## src/rtl/muldiv_sequencer_pkg.sv

```systemverilog
// Shared CPU definitions for the multi-cycle multiply/divide engine:
// op codes, FSM state encoding and write-back select.
`default_nettype none

package muldiv_sequencer_pkg;

    localparam logic [1:0] MD_OP_NONE    = 2'b00;
    localparam logic [1:0] MD_OP_MUL     = 2'b01;
    localparam logic [1:0] MD_OP_DIV     = 2'b10;
    localparam logic [1:0] REGWRITE_DUAL = 2'b11;

    typedef enum logic [1:0] {
        MD_IDLE = 2'b00,
        MD_PREP = 2'b01,
        MD_RUN  = 2'b10,
        MD_DONE = 2'b11
    } md_state_e;

endpackage

`default_nettype wire

```

## src/rtl/muldiv_sequencer_md_step.sv

```systemverilog
// One combinational iteration of the engine: unsigned shift-add multiply
// step or restoring shift-subtract divide step on a 2*WIDTH+1 bit accumulator.
`default_nettype none

module md_step #(
    parameter int WIDTH = 16
) (
    input  logic [1:0]         op_i,
    input  logic [2*WIDTH:0]   acc_i,
    input  logic [WIDTH-1:0]   operand_i,
    output logic [2*WIDTH:0]   acc_o
);
    import muldiv_sequencer_pkg::*;

    logic [WIDTH:0]   mul_sum;
    logic [2*WIDTH:0] div_shift;
    logic [WIDTH+1:0] div_trial;

    // Multiply: acc = {hi(W+1), multiplier(W)}; the extra hi bit holds the add carry.
    // Divide:   acc = {remainder(W+1), dividend/quotient(W)}.
    always_comb begin
        mul_sum   = acc_i[2*WIDTH:WIDTH] + {1'b0, operand_i};
        div_shift = {acc_i[2*WIDTH-1:0], 1'b0};
        div_trial = {1'b0, div_shift[2*WIDTH:WIDTH]} - {2'b00, operand_i};
        acc_o     = acc_i;
        if (op_i == MD_OP_MUL) begin
            if (acc_i[0]) begin
                acc_o = {1'b0, mul_sum, acc_i[WIDTH-1:1]};
            end else begin
                acc_o = {1'b0, acc_i[2*WIDTH:1]};
            end
        end else if (op_i == MD_OP_DIV) begin
            if (!div_trial[WIDTH+1]) begin
                acc_o = {div_trial[WIDTH:0], div_shift[WIDTH-1:1], 1'b1};
            end else begin
                acc_o = div_shift;
            end
        end
    end

endmodule

`default_nettype wire

```

## src/rtl/muldiv_sequencer.sv

```systemverilog
// Multi-cycle signed multiply/divide sequencer: captures one op, stalls the
// pipeline while iterating, and presents a two-word result with a done pulse.
`default_nettype none

module muldiv_sequencer #(
    parameter int WIDTH = 16
) (
    input  logic             clk,
    input  logic             rst,
    input  logic             start_i,
    input  logic [1:0]       op_i,
    input  logic [WIDTH-1:0] a_i,
    input  logic [WIDTH-1:0] b_i,
    input  logic             flush_i,
    output logic             busy_o,
    output logic             stall_o,
    output logic             done_o,
    output logic [WIDTH-1:0] result_lo_o,
    output logic [WIDTH-1:0] result_hi_o,
    output logic             div_by_zero_o
);
    import muldiv_sequencer_pkg::*;

    localparam int CW = (WIDTH > 1) ? $clog2(WIDTH) : 1;

    md_state_e        state_q;
    logic [1:0]       op_q;
    logic [WIDTH-1:0] a_q;
    logic [WIDTH-1:0] abs_a_q;
    logic [WIDTH-1:0] abs_b_q;
    logic             neg_q;
    logic             rneg_q;
    logic [2*WIDTH:0] acc_q;
    logic [2*WIDTH:0] acc_d;
    logic [CW-1:0]    count_q;
    logic             busy_q;
    logic             done_q;
    logic             dbz_q;
    logic [WIDTH-1:0] lo_q;
    logic [WIDTH-1:0] hi_q;

    logic               valid_op;
    logic [WIDTH-1:0]   abs_a;
    logic [WIDTH-1:0]   abs_b;
    logic [WIDTH-1:0]   step_operand;
    logic [2*WIDTH-1:0] prod;
    logic [2*WIDTH-1:0] prod_s;
    logic [WIDTH-1:0]   quo;
    logic [WIDTH-1:0]   rem;
    logic [WIDTH-1:0]   lo_d;
    logic [WIDTH-1:0]   hi_d;

    assign valid_op     = start_i && (op_i == MD_OP_MUL || op_i == MD_OP_DIV);
    assign abs_a        = a_i[WIDTH-1] ? -a_i : a_i;
    assign abs_b        = b_i[WIDTH-1] ? -b_i : b_i;
    assign step_operand = (op_q == MD_OP_MUL) ? abs_a_q : abs_b_q;

    md_step #(.WIDTH(WIDTH)) u_md_step (
        .op_i      (op_q),
        .acc_i     (acc_q),
        .operand_i (step_operand),
        .acc_o     (acc_d)
    );

    // Sign correction applied to the final iteration's output as it is registered.
    assign prod   = acc_d[2*WIDTH-1:0];
    assign prod_s = neg_q ? -prod : prod;
    assign quo    = acc_d[WIDTH-1:0];
    assign rem    = acc_d[2*WIDTH-1:WIDTH];
    assign lo_d   = (op_q == MD_OP_MUL) ? prod_s[WIDTH-1:0] : (neg_q ? -quo : quo);
    assign hi_d   = (op_q == MD_OP_MUL) ? prod_s[2*WIDTH-1:WIDTH] : (rneg_q ? -rem : rem);

    always_ff @(posedge clk) begin
        if (rst) begin
            state_q <= MD_IDLE;
            op_q    <= MD_OP_NONE;
            a_q     <= '0;
            abs_a_q <= '0;
            abs_b_q <= '0;
            neg_q   <= 1'b0;
            rneg_q  <= 1'b0;
            acc_q   <= '0;
            count_q <= '0;
            busy_q  <= 1'b0;
            done_q  <= 1'b0;
            dbz_q   <= 1'b0;
            lo_q    <= '0;
            hi_q    <= '0;
        end else begin
            case (state_q)
                MD_IDLE: begin
                    done_q <= 1'b0;
                    if (valid_op && !flush_i) begin
                        op_q    <= op_i;
                        a_q     <= a_i;
                        abs_a_q <= abs_a;
                        abs_b_q <= abs_b;
                        neg_q   <= a_i[WIDTH-1] ^ b_i[WIDTH-1];
                        rneg_q  <= a_i[WIDTH-1];
                        busy_q  <= 1'b1;
                        state_q <= MD_PREP;
                    end
                end
                MD_PREP: begin
                    if (flush_i) begin
                        busy_q  <= 1'b0;
                        state_q <= MD_IDLE;
                    end else if (op_q == MD_OP_DIV && abs_b_q == '0) begin
                        lo_q    <= '1;
                        hi_q    <= a_q;
                        dbz_q   <= 1'b1;
                        done_q  <= 1'b1;
                        busy_q  <= 1'b0;
                        state_q <= MD_DONE;
                    end else begin
                        acc_q   <= (op_q == MD_OP_MUL) ? {{(WIDTH+1){1'b0}}, abs_b_q}
                                                       : {{(WIDTH+1){1'b0}}, abs_a_q};
                        count_q <= CW'(WIDTH - 1);
                        state_q <= MD_RUN;
                    end
                end
                MD_RUN: begin
                    if (flush_i) begin
                        busy_q  <= 1'b0;
                        state_q <= MD_IDLE;
                    end else begin
                        acc_q <= acc_d;
                        if (count_q == '0) begin
                            lo_q    <= lo_d;
                            hi_q    <= hi_d;
                            dbz_q   <= 1'b0;
                            done_q  <= 1'b1;
                            busy_q  <= 1'b0;
                            state_q <= MD_DONE;
                        end else begin
                            count_q <= count_q - 1'b1;
                        end
                    end
                end
                MD_DONE: begin
                    done_q  <= 1'b0;
                    state_q <= MD_IDLE;
                end
                default: begin
                    busy_q  <= 1'b0;
                    done_q  <= 1'b0;
                    state_q <= MD_IDLE;
                end
            endcase
        end
    end

    assign busy_o        = busy_q;
    assign done_o        = done_q;
    assign stall_o       = busy_q | (valid_op & (state_q == MD_IDLE));
    assign result_lo_o   = lo_q;
    assign result_hi_o   = hi_q;
    assign div_by_zero_o = dbz_q;

endmodule

`default_nettype wire

```

## config.mk

```make
export PLATFORM = asap7
export DESIGN_NAME = muldiv_sequencer
export DESIGN_NICKNAME = d
export VERILOG_FILES = /design/src/rtl/muldiv_sequencer_pkg.sv /design/src/rtl/muldiv_sequencer_md_step.sv /design/src/rtl/muldiv_sequencer.sv
export SDC_FILE = /design/constraint.sdc
export NUM_CORES = 1
export LEC_CHECK = 0
export BUFFER_PORTS_ARGS = -buffer_cell BUFx2_ASAP7_75t_R
export CORE_MARGIN = 0.75
export CORE_UTILIZATION = 33
export CORNER = WC
export DETAILED_ROUTE_END_ITERATION = 8
export MAX_ROUTING_LAYER = M5
export SLEW_MARGIN = 20
export SYNTH_ARGS = -nofsm -noshare
export SYNTH_HDL_FRONTEND = slang
export SYNTH_SLANG_ARGS = --single-unit
```

## constraint.sdc

```tcl
# times in ps, capacitances in fF
create_clock -name clk -period 2090 [get_ports clk]
set_clock_uncertainty 15 [all_clocks]
set_input_delay 209 -clock clk [delete_from_list [all_inputs] [get_ports clk]]
set_output_delay 209 -clock clk [all_outputs]
set_load 1 [all_outputs]
```

==> results.txt, run 1 <==
worst reg-to-reg path cell count - 15
sequential standard cell area - 36.2 µm²
number of violations reported at the end of detailed-routing iteration 0 - 406
cell count after synthesis - 1589
clock latency on the worst-skew pair - 117 ps
post-layout minimum cycle time - 1255 ps
chip height - 25.4 µm
peak supply drop - 0.000537 V
area of the core - 567 µm²
Synth area leader - DFFHQNx1_ASAP7_75t_R
end of the critical path - result_hi_o[15]
count of H-tree levels built during CTS - 4
worst max-slew margin expressed relative to the limit - 27.2%
Leak - 2630 nW
unrepaired setup endpoints after global routing - false
core utilization of the finished layout - 33.8%
data arrival at the endpoint of the critical path - 1329 ps
drt via density - 8.93
fraction of post-synthesis cell area in the top cell type by area - 19.2%
initial cell density of the core - 33.2%
CTS Root Buffer Type - BUFx8_ASAP7_75t_R
gpl congestion - 0.693
Finished Layout Cells - 1705
total nets after synthesis - 1629
clock tree from TritonCTS - done
Detailed Place HPWL - 3880 µm
cell area power density - 1140 nW/µm²
warning count from the yosys run - 1
Area growth, synth to finish - 1.77%
footprint of the multi-input gates - 129 µm²
Critical Path End Type - flip-flop
post-synthesis register bit count - 124
global-route wire length before repair - 7660 µm
number of filler cells placed in the layout - 2592
share of final-layout standard cells stronger than drive strength 1 - 38.5%
origin of the critical flop-to-flop path - op_q[0]
CTS Buf Count - 17
transition at the pin with the smallest max-transition slack - 233 ps
Netlist cell types - 61
top flip-flop cell by instance count after synthesis - DFFHQNx1_ASAP7_75t_R
top cells by area, synth - DFFHQNx1_ASAP7_75t_R (19%), OA211x2_ASAP7_75t_R (8.1%), BUFx2_ASAP7_75t_R (5.3%)
post-route clock period utilization - 60.0%
Routed Wire Length - 5170 µm
die area - 644 µm²
worst setup path startpoint - op_q[0]
critical path peak fanout - 66
sequential share of the synthesized area - 19.2%
site row count - 88
max-cap viol count - 0
number of slew-limit violations in the final report - 0
buffer count from post-CTS setup fixing - 0
Fmax achieved - 797 MHz
final layout net count - 1558
Post-CTS Resized - 0
overall die width - 25.4 µm
final count of hold timing violations - 0
Port Buffers - 73
maximum buffer depth of the clock tree - 2
worst flop-to-flop path endpoint - result_hi_o[15]
r2r setup slk - 835 ps
async set-or-reset flop fraction in the synthesized netlist - 0%
total negative setup slack - 0 ps
I/O pins - 74
clock sink count - 124
Min-Delay Path Depth - 1
mean area per synthesized cell - 0.118 µm²
placed cells - 1673
critical path data required time - 2164 ps
clk slew on worst S/H paths - 18 ps
maximum number of pins on one net before global-route repair - 67
Post-Synthesis Cell Area - 188 µm²
count of TritonRoute iterations in the first routing pass - 4
overflow left after global routing - 0
vias in the first global route - 13.3k
DR DRC count - 0
Total Routing Usage GR - 12.3%
status - finished, final reports clean
kind of path behind the tightest hold check - flip-flop to flip-flop
detail-routed net length per standard cell - 3.03 µm
hold slack - 71.6 ps
kind of start point of the critical path - flip-flop
residual antenna-violating net count after detailed routing - 0
ant diodes - 0
setup violators final - 0
number of hold buffers added after cts - 0
total number of vias - 15.2k
startpoint-to-endpoint class of the critical path - flip-flop to flip-flop
most used cells in the layout excluding fill and tap cells - OA211x2_ASAP7_75t_R (131), INVx1_ASAP7_75t_R (130), DFFHQNx1_ASAP7_75t_R (122)
most frequent standard cell in the layout excluding fill and tap cells - OA211x2_ASAP7_75t_R
-- where the power goes --
part / leakage [nW] / internal [mW] / switching [mW]
clock: 160 / 0.0584 / 0.0262
combinational: 2140 / 0.0312 / 0.0354
sequential: 322 / 0.0597 / 0.00375
total: 2630 / 0.149 / 0.0654
-- worst min-delay path by stage --
stage	start	to	slack (ps)
after floorplan	acc_q[11]	acc_q[11]	67
after global placement	acc_q[14]	acc_q[14]	71
after detailed placement	acc_q[14]	acc_q[14]	70
after CTS	acc_q[14]	acc_q[14]	71
after global routing	acc_q[14]	acc_q[14]	76
final	acc_q[14]	acc_q[14]	72
-- final cells by class --
| cell class | instances | area share (%) |
|---|---|---|
| Multi-Input combinational cell | 1144 | 67.5 |
| Sequential cell | 124 | 18.9 |
| Clock buffer | 28 | 3.85 |
| Timing Repair Buffer | 95 | 3.72 |
| Inverter | 136 | 3.21 |
| Tap cell | 176 | 2.68 |
| Clock inverter | 2 | 0.0761 |
-- layer usage --
metal	vias to the layer above	routed length [µm]	GRT usage, %
M7	-	0	-
M6	0	0	-
M5	0	117	1.68
M4	114	560	2.81
M3	1081	2510	19.0
M2	8443	1980	22.3
M1	5584	-	-
-- metrics by stage --
stage	total power [mW]	setup slack (ps)	area (µm²)
6_report	0.217	835	191
4_1_cts	0.217	867	191
5_1_grt	0.222	814	191
2_1_floorplan	0.128	1036	188
3_5_place_dp	0.133	868	184
3_3_place_gp	0.133	883	184
-- logic make-up after synthesis --
family | after synthesis | share of synthesized area (%)
buf+inv | 321 | 12.0
flops | 124 | 19.2
simple gates | 558 | 28.2
fa+ha+maj | 16 | 1.19
xor+xnor | 77 | 6.59
compound gates | 493 | 32.7
-- critical path, cell delays in order, from the launching register on --
cell	delay (ps)
DFFHQNx3_ASAP7_75t_R	159
INVx6_ASAP7_75t_R	95
BUFx2_ASAP7_75t_R	142
AO211x2_ASAP7_75t_R	90
AND4x2_ASAP7_75t_R	64
AND4x1_ASAP7_75t_R	58
AO32x1_ASAP7_75t_R	77
OAI21x1_ASAP7_75t_R	80
NAND2x2_ASAP7_75t_R	72
AO211x2_ASAP7_75t_R	78
AND4x2_ASAP7_75t_R	70
AND4x1_ASAP7_75t_R	49
AND4x1_ASAP7_75t_R	47
OA21x2_ASAP7_75t_R	36
XOR2x1_ASAP7_75t_R	30
OA211x2_ASAP7_75t_R	39
-- synth_stat cells (11+ instances only) --
| cell type | n |
|---|---|
| AO21x1_ASAP7_75t_R | 96 |
| AOI211x1_ASAP7_75t_R | 26 |
| OR2x2_ASAP7_75t_R | 29 |
| AND3x1_ASAP7_75t_R | 74 |
| OA211x2_ASAP7_75t_R | 131 |
| NOR2x1_ASAP7_75t_R | 28 |
| AND4x1_ASAP7_75t_R | 45 |
| DFFHQNx1_ASAP7_75t_R | 124 |
| AND4x2_ASAP7_75t_R | 12 |
| AO221x1_ASAP7_75t_R | 34 |
| XNOR2x2_ASAP7_75t_R | 53 |
| BUFx2_ASAP7_75t_R | 137 |
| MAJx2_ASAP7_75t_R | 14 |
| OR4x1_ASAP7_75t_R | 54 |
| INVx1_ASAP7_75t_R | 131 |
| OR3x1_ASAP7_75t_R | 91 |
| OAI22x1_ASAP7_75t_R | 11 |
| AND2x2_ASAP7_75t_R | 74 |
| AOI21x1_ASAP7_75t_R | 37 |
| XOR2x2_ASAP7_75t_R | 20 |
| OA21x2_ASAP7_75t_R | 66 |
| OAI21x1_ASAP7_75t_R | 26 |
| AO211x2_ASAP7_75t_R | 23 |
| BUFx6f_ASAP7_75t_R | 15 |
| BUFx3_ASAP7_75t_R | 13 |
| NAND2x1_ASAP7_75t_R | 112 |
-- state kept, by name, summed over array words and instances (netlist names) --
| name | flops |
|---|---|
| op_q | 2 |
| result_lo_o | 16 |
| busy_o | 1 |
| state_q | 2 |
| a_q | 16 |
| abs_b_q | 16 |
| result_hi_o | 16 |
| acc_q | 33 |
| abs_a_q | 15 |
| neg_q | 1 |
| div_by_zero_o | 1 |
| count_q | 4 |
| done_o | 1 |
Note: power is estimated with default switching activity, not from simulation.
==> run 2, diff against run 1 <==
==> constraint.sdc (replaced) <==
# times in ps, capacitances in fF
create_clock -name clk -period 1180 [get_ports clk]
set_clock_uncertainty 15 [all_clocks]
set_input_delay 118 -clock clk [delete_from_list [all_inputs] [get_ports clk]]
set_output_delay 118 -clock clk [all_outputs]
set_load 1 [all_outputs]
==> results.txt, run 2 (synthesis results as in run 1) <==
final layout net count - 1560 (+0.13%)
count of H-tree levels built during CTS - 4 (unchanged)
cell area power density - 2000 nW/µm² (+76%)
residual antenna-violating net count after detailed routing - 0 (unchanged)
setup violators final - 0 (unchanged)
sequential standard cell area - 36.2 µm² (unchanged)
number of hold buffers added after cts - 0 (unchanged)
total number of vias - 15.1k (-0.83%)
transition at the pin with the smallest max-transition slack - 243 ps (+9.83 ps)
CTS Root Buffer Type - BUFx8_ASAP7_75t_R
startpoint-to-endpoint class of the critical path - flip-flop to flip-flop
min setup slack post-route - 68.7 ps (-766 ps)
most used cells in the layout excluding fill and tap cells - OA211x2_ASAP7_75t_R (131), INVx1_ASAP7_75t_R (130), DFFHQNx1_ASAP7_75t_R (122)
die area - 644 µm² (unchanged)
switching power - 117 µW (+79%)
Detailed Place HPWL - 3850 µm (-0.74%)
detail-routed net length per standard cell - 3.05 µm (+0.56%)
Finished Layout Cells - 1709 (+0.23%)
number of slew-limit violations in the final report - 0 (unchanged)
vias in the first global route - 13.3k (-0.30%)
ant diodes - 0 (unchanged)
chip height - 25.4 µm (unchanged)
data arrival at the endpoint of the critical path - 1180 ps (-149 ps)
kind of path behind the tightest hold check - input port to flip-flop
combinational group share of total power - 31.6% (about the same)
count of TritonRoute iterations in the first routing pass - 4 (unchanged)
M4 wire len - 566 µm (+1.1%)
worst setup timing slack at the placement stage - 87.3 ps (-781 ps)
post-layout minimum cycle time - 1111 ps (-144 ps)
global-route wire length before repair - 7750 µm (+1.3%)
Port Buffers - 73 (unchanged)
maximum buffer depth of the clock tree - 2 (unchanged)
fraction of power spent switching nets - 30.6% (+0.51 points)
maximum number of pins on one net before global-route repair - 76 (+13%)
M3 layer wire length in the routed design - 2570 µm (+2.2%)
part of the power in the clock network - 39.0% (about the same)
Total Routing Usage GR - 12.5% (+0.20 points)
total power draw - 383 µW (+76%)
DR DRC count - 0 (unchanged)
initial cell density of the core - 33.2% (unchanged)
number of violations reported at the end of detailed-routing iteration 0 - 457 (+13%)
core utilization of the finished layout - 33.8% (+0.069 points)
kind of start point of the critical path - flip-flop
I/O pins - 74 (unchanged)
Routed M2 length - 2010 µm (+1.5%)
final count of hold timing violations - 0 (unchanged)
number of filler cells placed in the layout - 2663 (+2.7%)
critical path peak fanout - 31 (-53%)
critical path data required time - 1248 ps (-915 ps)
share of final-layout standard cells stronger than drive strength 1 - 38.7% (+0.16 points)
origin of the critical flop-to-flop path - op_q[1]
Leak - 2640 nW (+0.48%)
buffer count from post-CTS setup fixing - 0 (unchanged)
Area growth, synth to finish - 1.98%
area of the core - 567 µm² (unchanged)
cell internal power dissipation - 263 µW (+76%)
overflow left after global routing - 0 (unchanged)
worst setup path startpoint - op_q[1]
gpl congestion - 0.685 (-1.2%)
Largest register FFs - 33 (unchanged)
status - finished, final reports clean
post-route clock period utilization - 94.2% (+34 points)
clock latency on the worst-skew pair - 116 ps (about the same)
top routing layer used - M5
Routed Wire Length - 5210 µm (+0.79%)
total negative setup slack - 0 ps (unchanged)
overall die width - 25.4 µm (unchanged)
clock tree from TritonCTS - done
placed cells - 1675 (+0.12%)
most frequent standard cell in the layout excluding fill and tap cells - OA211x2_ASAP7_75t_R
Critical Path End Type - flip-flop
clk slew on worst S/H paths - 19 ps (about the same)
footprint of the multi-input gates - 129 µm² (unchanged)
peak supply drop - 0.000809 V (+51%)
max-cap viol count - 0 (unchanged)
site row count - 88 (unchanged)
clock sink count - 124 (unchanged)
hold wc startpoint - a_i[14]
Fmax achieved - 900 MHz (+13%)
CTS Buf Count - 17 (unchanged)
Post-CTS Resized - 0 (unchanged)
part of the total power dissipated in sequential elements - 29.4% (about the same)
worst max-slew margin expressed relative to the limit - 24.1% (-3.1 points)
drt via density - 8.83 (-1.1%)
unrepaired setup endpoints after global routing - false
Largest Register - acc_q
## run 2: cell type report
class | instances | share of cell area (%)
multi-input cells | 1144 | 67.4
well taps | 176 | 2.67
flip-flops and latches | 124 | 18.9
inverters | 136 | 3.21
clock buffers | 31 | 3.85
repair buffers | 97 | 3.93
clock inverters | 1 | 0.0532
## run 2: worst paths after layout
check	to	slack (ps)	depth (start not counted)
worst min-delay path	a_q[14]	46	2
worst min register to register	acc_q[14]	70	1
worst max register to register	result_hi_o[2]	69	17
worst max-delay path	result_hi_o[2]	69	17
## run 2: power by group through the flow
stage | clock [mW] | sequential (mW) | combinational (mW)
final | 0.149 | 0.113 | 0.121
after global routing | 0.154 | 0.113 | 0.126
after CTS | 0.149 | 0.112 | 0.120
after detailed placement | 0 | 0.115 | 0.119
after global placement | 0 | 0.115 | 0.119
after floorplan | 0 | 0.112 | 0.112
## run 2: worst max-delay path, stage by stage, from the launching register on
cell and delay, ps:
DFFHQNx3_ASAP7_75t_R 109, INVx4_ASAP7_75t_R 47, OR3x1_ASAP7_75t_R 69, AND2x2_ASAP7_75t_R 46
FAx1_ASAP7_75t_R 49, INVx1_ASAP7_75t_R 23, OA31x2_ASAP7_75t_R 44, OA211x2_ASAP7_75t_R 62
AO32x1_ASAP7_75t_R 83, OAI21x1_ASAP7_75t_R 98, AO21x1_ASAP7_75t_R 70, AND3x1_ASAP7_75t_R 85
NAND2x1_ASAP7_75t_R 48, OR4x1_ASAP7_75t_R 62, AO32x1_ASAP7_75t_R 48, XOR2x2_ASAP7_75t_R 41
OA211x2_ASAP7_75t_R 49, AOI211x1_ASAP7_75t_R 23
## run 2: metrics by stage
stage	area, µm²	hold WS, ps
3_5_place_dp	184	69.8
6_report	192	45.7
2_1_floorplan	188	67.5
3_3_place_gp	184	70.3
4_1_cts	192	43.3
5_1_grt	192	42.0
## run 2: routing by layer
metal	up-vias	GRT usage, %
M1	5589	-
M2	8434	22.4
M3	975	19.6
M4	98	3.43
M5	0	1.17
M6	0	-
M7	-	-
==> run 3, diff against run 2 <==
--- a/config.mk
+++ b/config.mk
@@ -7,8 +7,9 @@
 export LEC_CHECK = 0
 export BUFFER_PORTS_ARGS = -buffer_cell BUFx2_ASAP7_75t_R
 export CORE_MARGIN = 0.75
-export CORE_UTILIZATION = 33
+export CORE_UTILIZATION = 45
 export CORNER = WC
+export CTS_BUF_LIST = BUFx8_ASAP7_75t_R
 export DETAILED_ROUTE_END_ITERATION = 8
 export MAX_ROUTING_LAYER = M5
 export SLEW_MARGIN = 20
==> results.txt, run 3 (synthesis results as in run 1) <==
transition at the pin with the smallest max-transition slack - 238 ps (-4.57 ps)
post-layout minimum cycle time - 1136 ps (+24.9 ps)
maximum buffer depth of the clock tree - 2 (unchanged)
detail-routed net length per standard cell - 3.03 µm (-0.48%)
most used cells in the layout excluding fill and tap cells - OA211x2_ASAP7_75t_R (131), INVx1_ASAP7_75t_R (129), DFFHQNx1_ASAP7_75t_R (122)
Area growth, synth to finish - 0.458%
largest delay contributor family on the critical path - simple AND/OR/NAND/NOR gates
clk slew on worst S/H paths - 23 ps (+5 ps)
worst max-slew margin expressed relative to the limit - 25.5% (+1.4 points)
most frequent standard cell in the layout excluding fill and tap cells - OA211x2_ASAP7_75t_R
clock sink count - 124 (unchanged)
die area - 482 µm² (-25%)
crit path buf inv count - 2 (unchanged)
Critical Path End Type - flip-flop
M2 Use GR - 29.3% (+6.9 points)
kind of path behind the tightest hold check - input port to flip-flop
setup violators final - 0 (unchanged)
Leak - 2590 nW (-1.9%)
Port Buffers - 73 (unchanged)
final layout net count - 1561 (+0.064%)
vias in the first global route - 12.9k (-3.1%)
gpl congestion - 0.678 (-1.0%)
status - finished, final reports clean
GR peak layer - M2
M4 GRT Util - 3.69% (+0.26 points)
Critical Path Slowest Stage Cell - DFFHQNx3_ASAP7_75t_R
global-route wire length before repair - 7500 µm (-3.3%)
final count of hold timing violations - 0 (unchanged)
unrepaired setup endpoints after global routing - false
delay contributed by the slowest stage of the critical path - 129 ps (+20 ps)
GR M3 Demand/Resource - 24.7% (+5.1 points)
Fmax achieved - 880 MHz (-2.2%)
post-route clock period utilization - 96.3% (+2.1 points)
number of hold buffers added after cts - 0 (unchanged)
maximum number of pins on one net before global-route repair - 84 (+11%)
core utilization of the finished layout - 45.7% (+12 points)
clock latency on the worst-skew pair - 93 ps (-23 ps)
startpoint-to-endpoint class of the critical path - flip-flop to flip-flop
critical path data required time - 1236 ps (-12 ps)
CTS Buf Count - 17 (unchanged)
worst setup timing slack at the placement stage - 58.6 ps (-28.6 ps)
area of the core - 413 µm² (-27%)
total number of vias - 15.0k (-0.50%)
ant diodes - 0 (unchanged)
cell area power density - 1740 nW/µm² (-13%)
count of TritonRoute iterations in the first routing pass - 4 (unchanged)
most common cell type on the critical path - AND4x1_ASAP7_75t_R
count of H-tree levels built during CTS - 4 (unchanged)
stages on the worst setup path - 15 (-2)
number of filler cells placed in the layout - 2145 (-19%)
Min-Delay Path Depth - 2 (unchanged)
chip height - 21.9 µm (-14%)
drt via density - 8.92 (+0.98%)
I/O pins - 74 (unchanged)
Total Routing Usage GR - 16.3% (+3.8 points)
Post-CTS Resized - 0 (unchanged)
number of slew-limit violations in the final report - 0 (unchanged)
DR DRC count - 0 (unchanged)
clock tree from TritonCTS - done
site row count - 75 (-15%)
total negative setup slack - 0 ps (unchanged)
worst reg-to-reg path cell count - 15 (-2)
data arrival at the endpoint of the critical path - 1193 ps (+13 ps)
initial cell density of the core - 45.5% (+12 points)
max-cap viol count - 0 (unchanged)
Largest register FFs - 33 (unchanged)
overflow left after global routing - 0 (unchanged)
Detailed Place HPWL - 3820 µm (-0.77%)
critical path peak fanout - 55 (+77%)
peak supply drop - 0.000872 V (+7.9%)
min setup slack post-route - 43.8 ps (-24.9 ps)
buffer count from post-CTS setup fixing - 0 (unchanged)
cell breakdown of the critical path - INVx4 -> BUFx3 -> OR4x1 -> AND4x2 -> AND4x1 -> AO32x1 -> OAI21x1 -> NAND2x2 -> AO211x2 -> AND4x2 -> AND4x1 -> AND4x1 -> OA21x2 -> XOR2x1 -> OA211x2
number of violations reported at the end of detailed-routing iteration 0 - 412 (-9.8%)
CTS Root Buffer Type - BUFx8_ASAP7_75t_R
kind of start point of the critical path - flip-flop
share of final-layout standard cells stronger than drive strength 1 - 38.8% (+0.11 points)
Routed Wire Length - 5110 µm (-1.9%)
Largest Register - acc_q
overall die width - 21.9 µm (-14%)
residual antenna-violating net count after detailed routing - 0 (unchanged)
[run 3: final timing paths]
kind	slack [ps]	start	to
worst max-delay path	44	op_q[1]	result_hi_o[15]
worst min-delay path	67	a_i[4]	a_q[4]
worst max register to register	44	op_q[1]	result_hi_o[15]
worst min register to register	71	result_hi_o[3]	result_hi_o[3]
[run 3: metal layers]
| metal | part of all wire [%] | wire length, µm |
|---|---|---|
| M3 | 47 | 2430 |
| M6 | 0 | 0 |
| M4 | 9.7 | 494 |
| M7 | 0 | 0 |
| M2 | 39 | 2000 |
| M5 | 3.6 | 185 |
[run 3: final cells by class]
class | count | area [µm²] | area share, %
multi-input cells | 1144 | 129 | 68.4
well taps | 150 | 4.37 | 2.31
flip-flops and latches | 124 | 36.2 | 19.2
clock buffers | 21 | 3.67 | 1.94
inverters | 136 | 6.17 | 3.26
clock inverters | 11 | 1.04 | 0.548
repair buffers | 98 | 8.19 | 4.34
[run 3: worst reg2reg max path, stage by stage (launching register included)]
cell and delay [ps]:
DFFHQNx3_ASAP7_75t_R 129, INVx4_ASAP7_75t_R 56, BUFx3_ASAP7_75t_R 133, OR4x1_ASAP7_75t_R 75, AND4x2_ASAP7_75t_R 66, AND4x1_ASAP7_75t_R 56, AO32x1_ASAP7_75t_R 76, OAI21x1_ASAP7_75t_R 81
NAND2x2_ASAP7_75t_R 77, AO211x2_ASAP7_75t_R 79, AND4x2_ASAP7_75t_R 70, AND4x1_ASAP7_75t_R 49, AND4x1_ASAP7_75t_R 46, OA21x2_ASAP7_75t_R 36, XOR2x1_ASAP7_75t_R 31, OA211x2_ASAP7_75t_R 40
[run 3: metrics by stage]
stage | cell area [µm²] | power (mW) | instances | hold slack (ps)
after floorplan | 188 | 0.224 | 1589 | 67.5
after global placement | 183 | 0.234 | 1648 | 70.6
after detailed placement | 183 | 0.234 | 1648 | 69.7
after CTS | 188 | 0.326 | 1680 | 61.0
after global routing | 189 | 0.337 | 1684 | 59.9
final | 189 | 0.328 | 1684 | 66.9
[run 3: report_power, final]
group	switching, mW	leakage (nW)	internal [mW]	total [mW]
logic	0.0635	2180	0.0561	0.122
clock network	0.0436	86.6	0.0510	0.0947
registers	0.00596	322	0.105	0.111
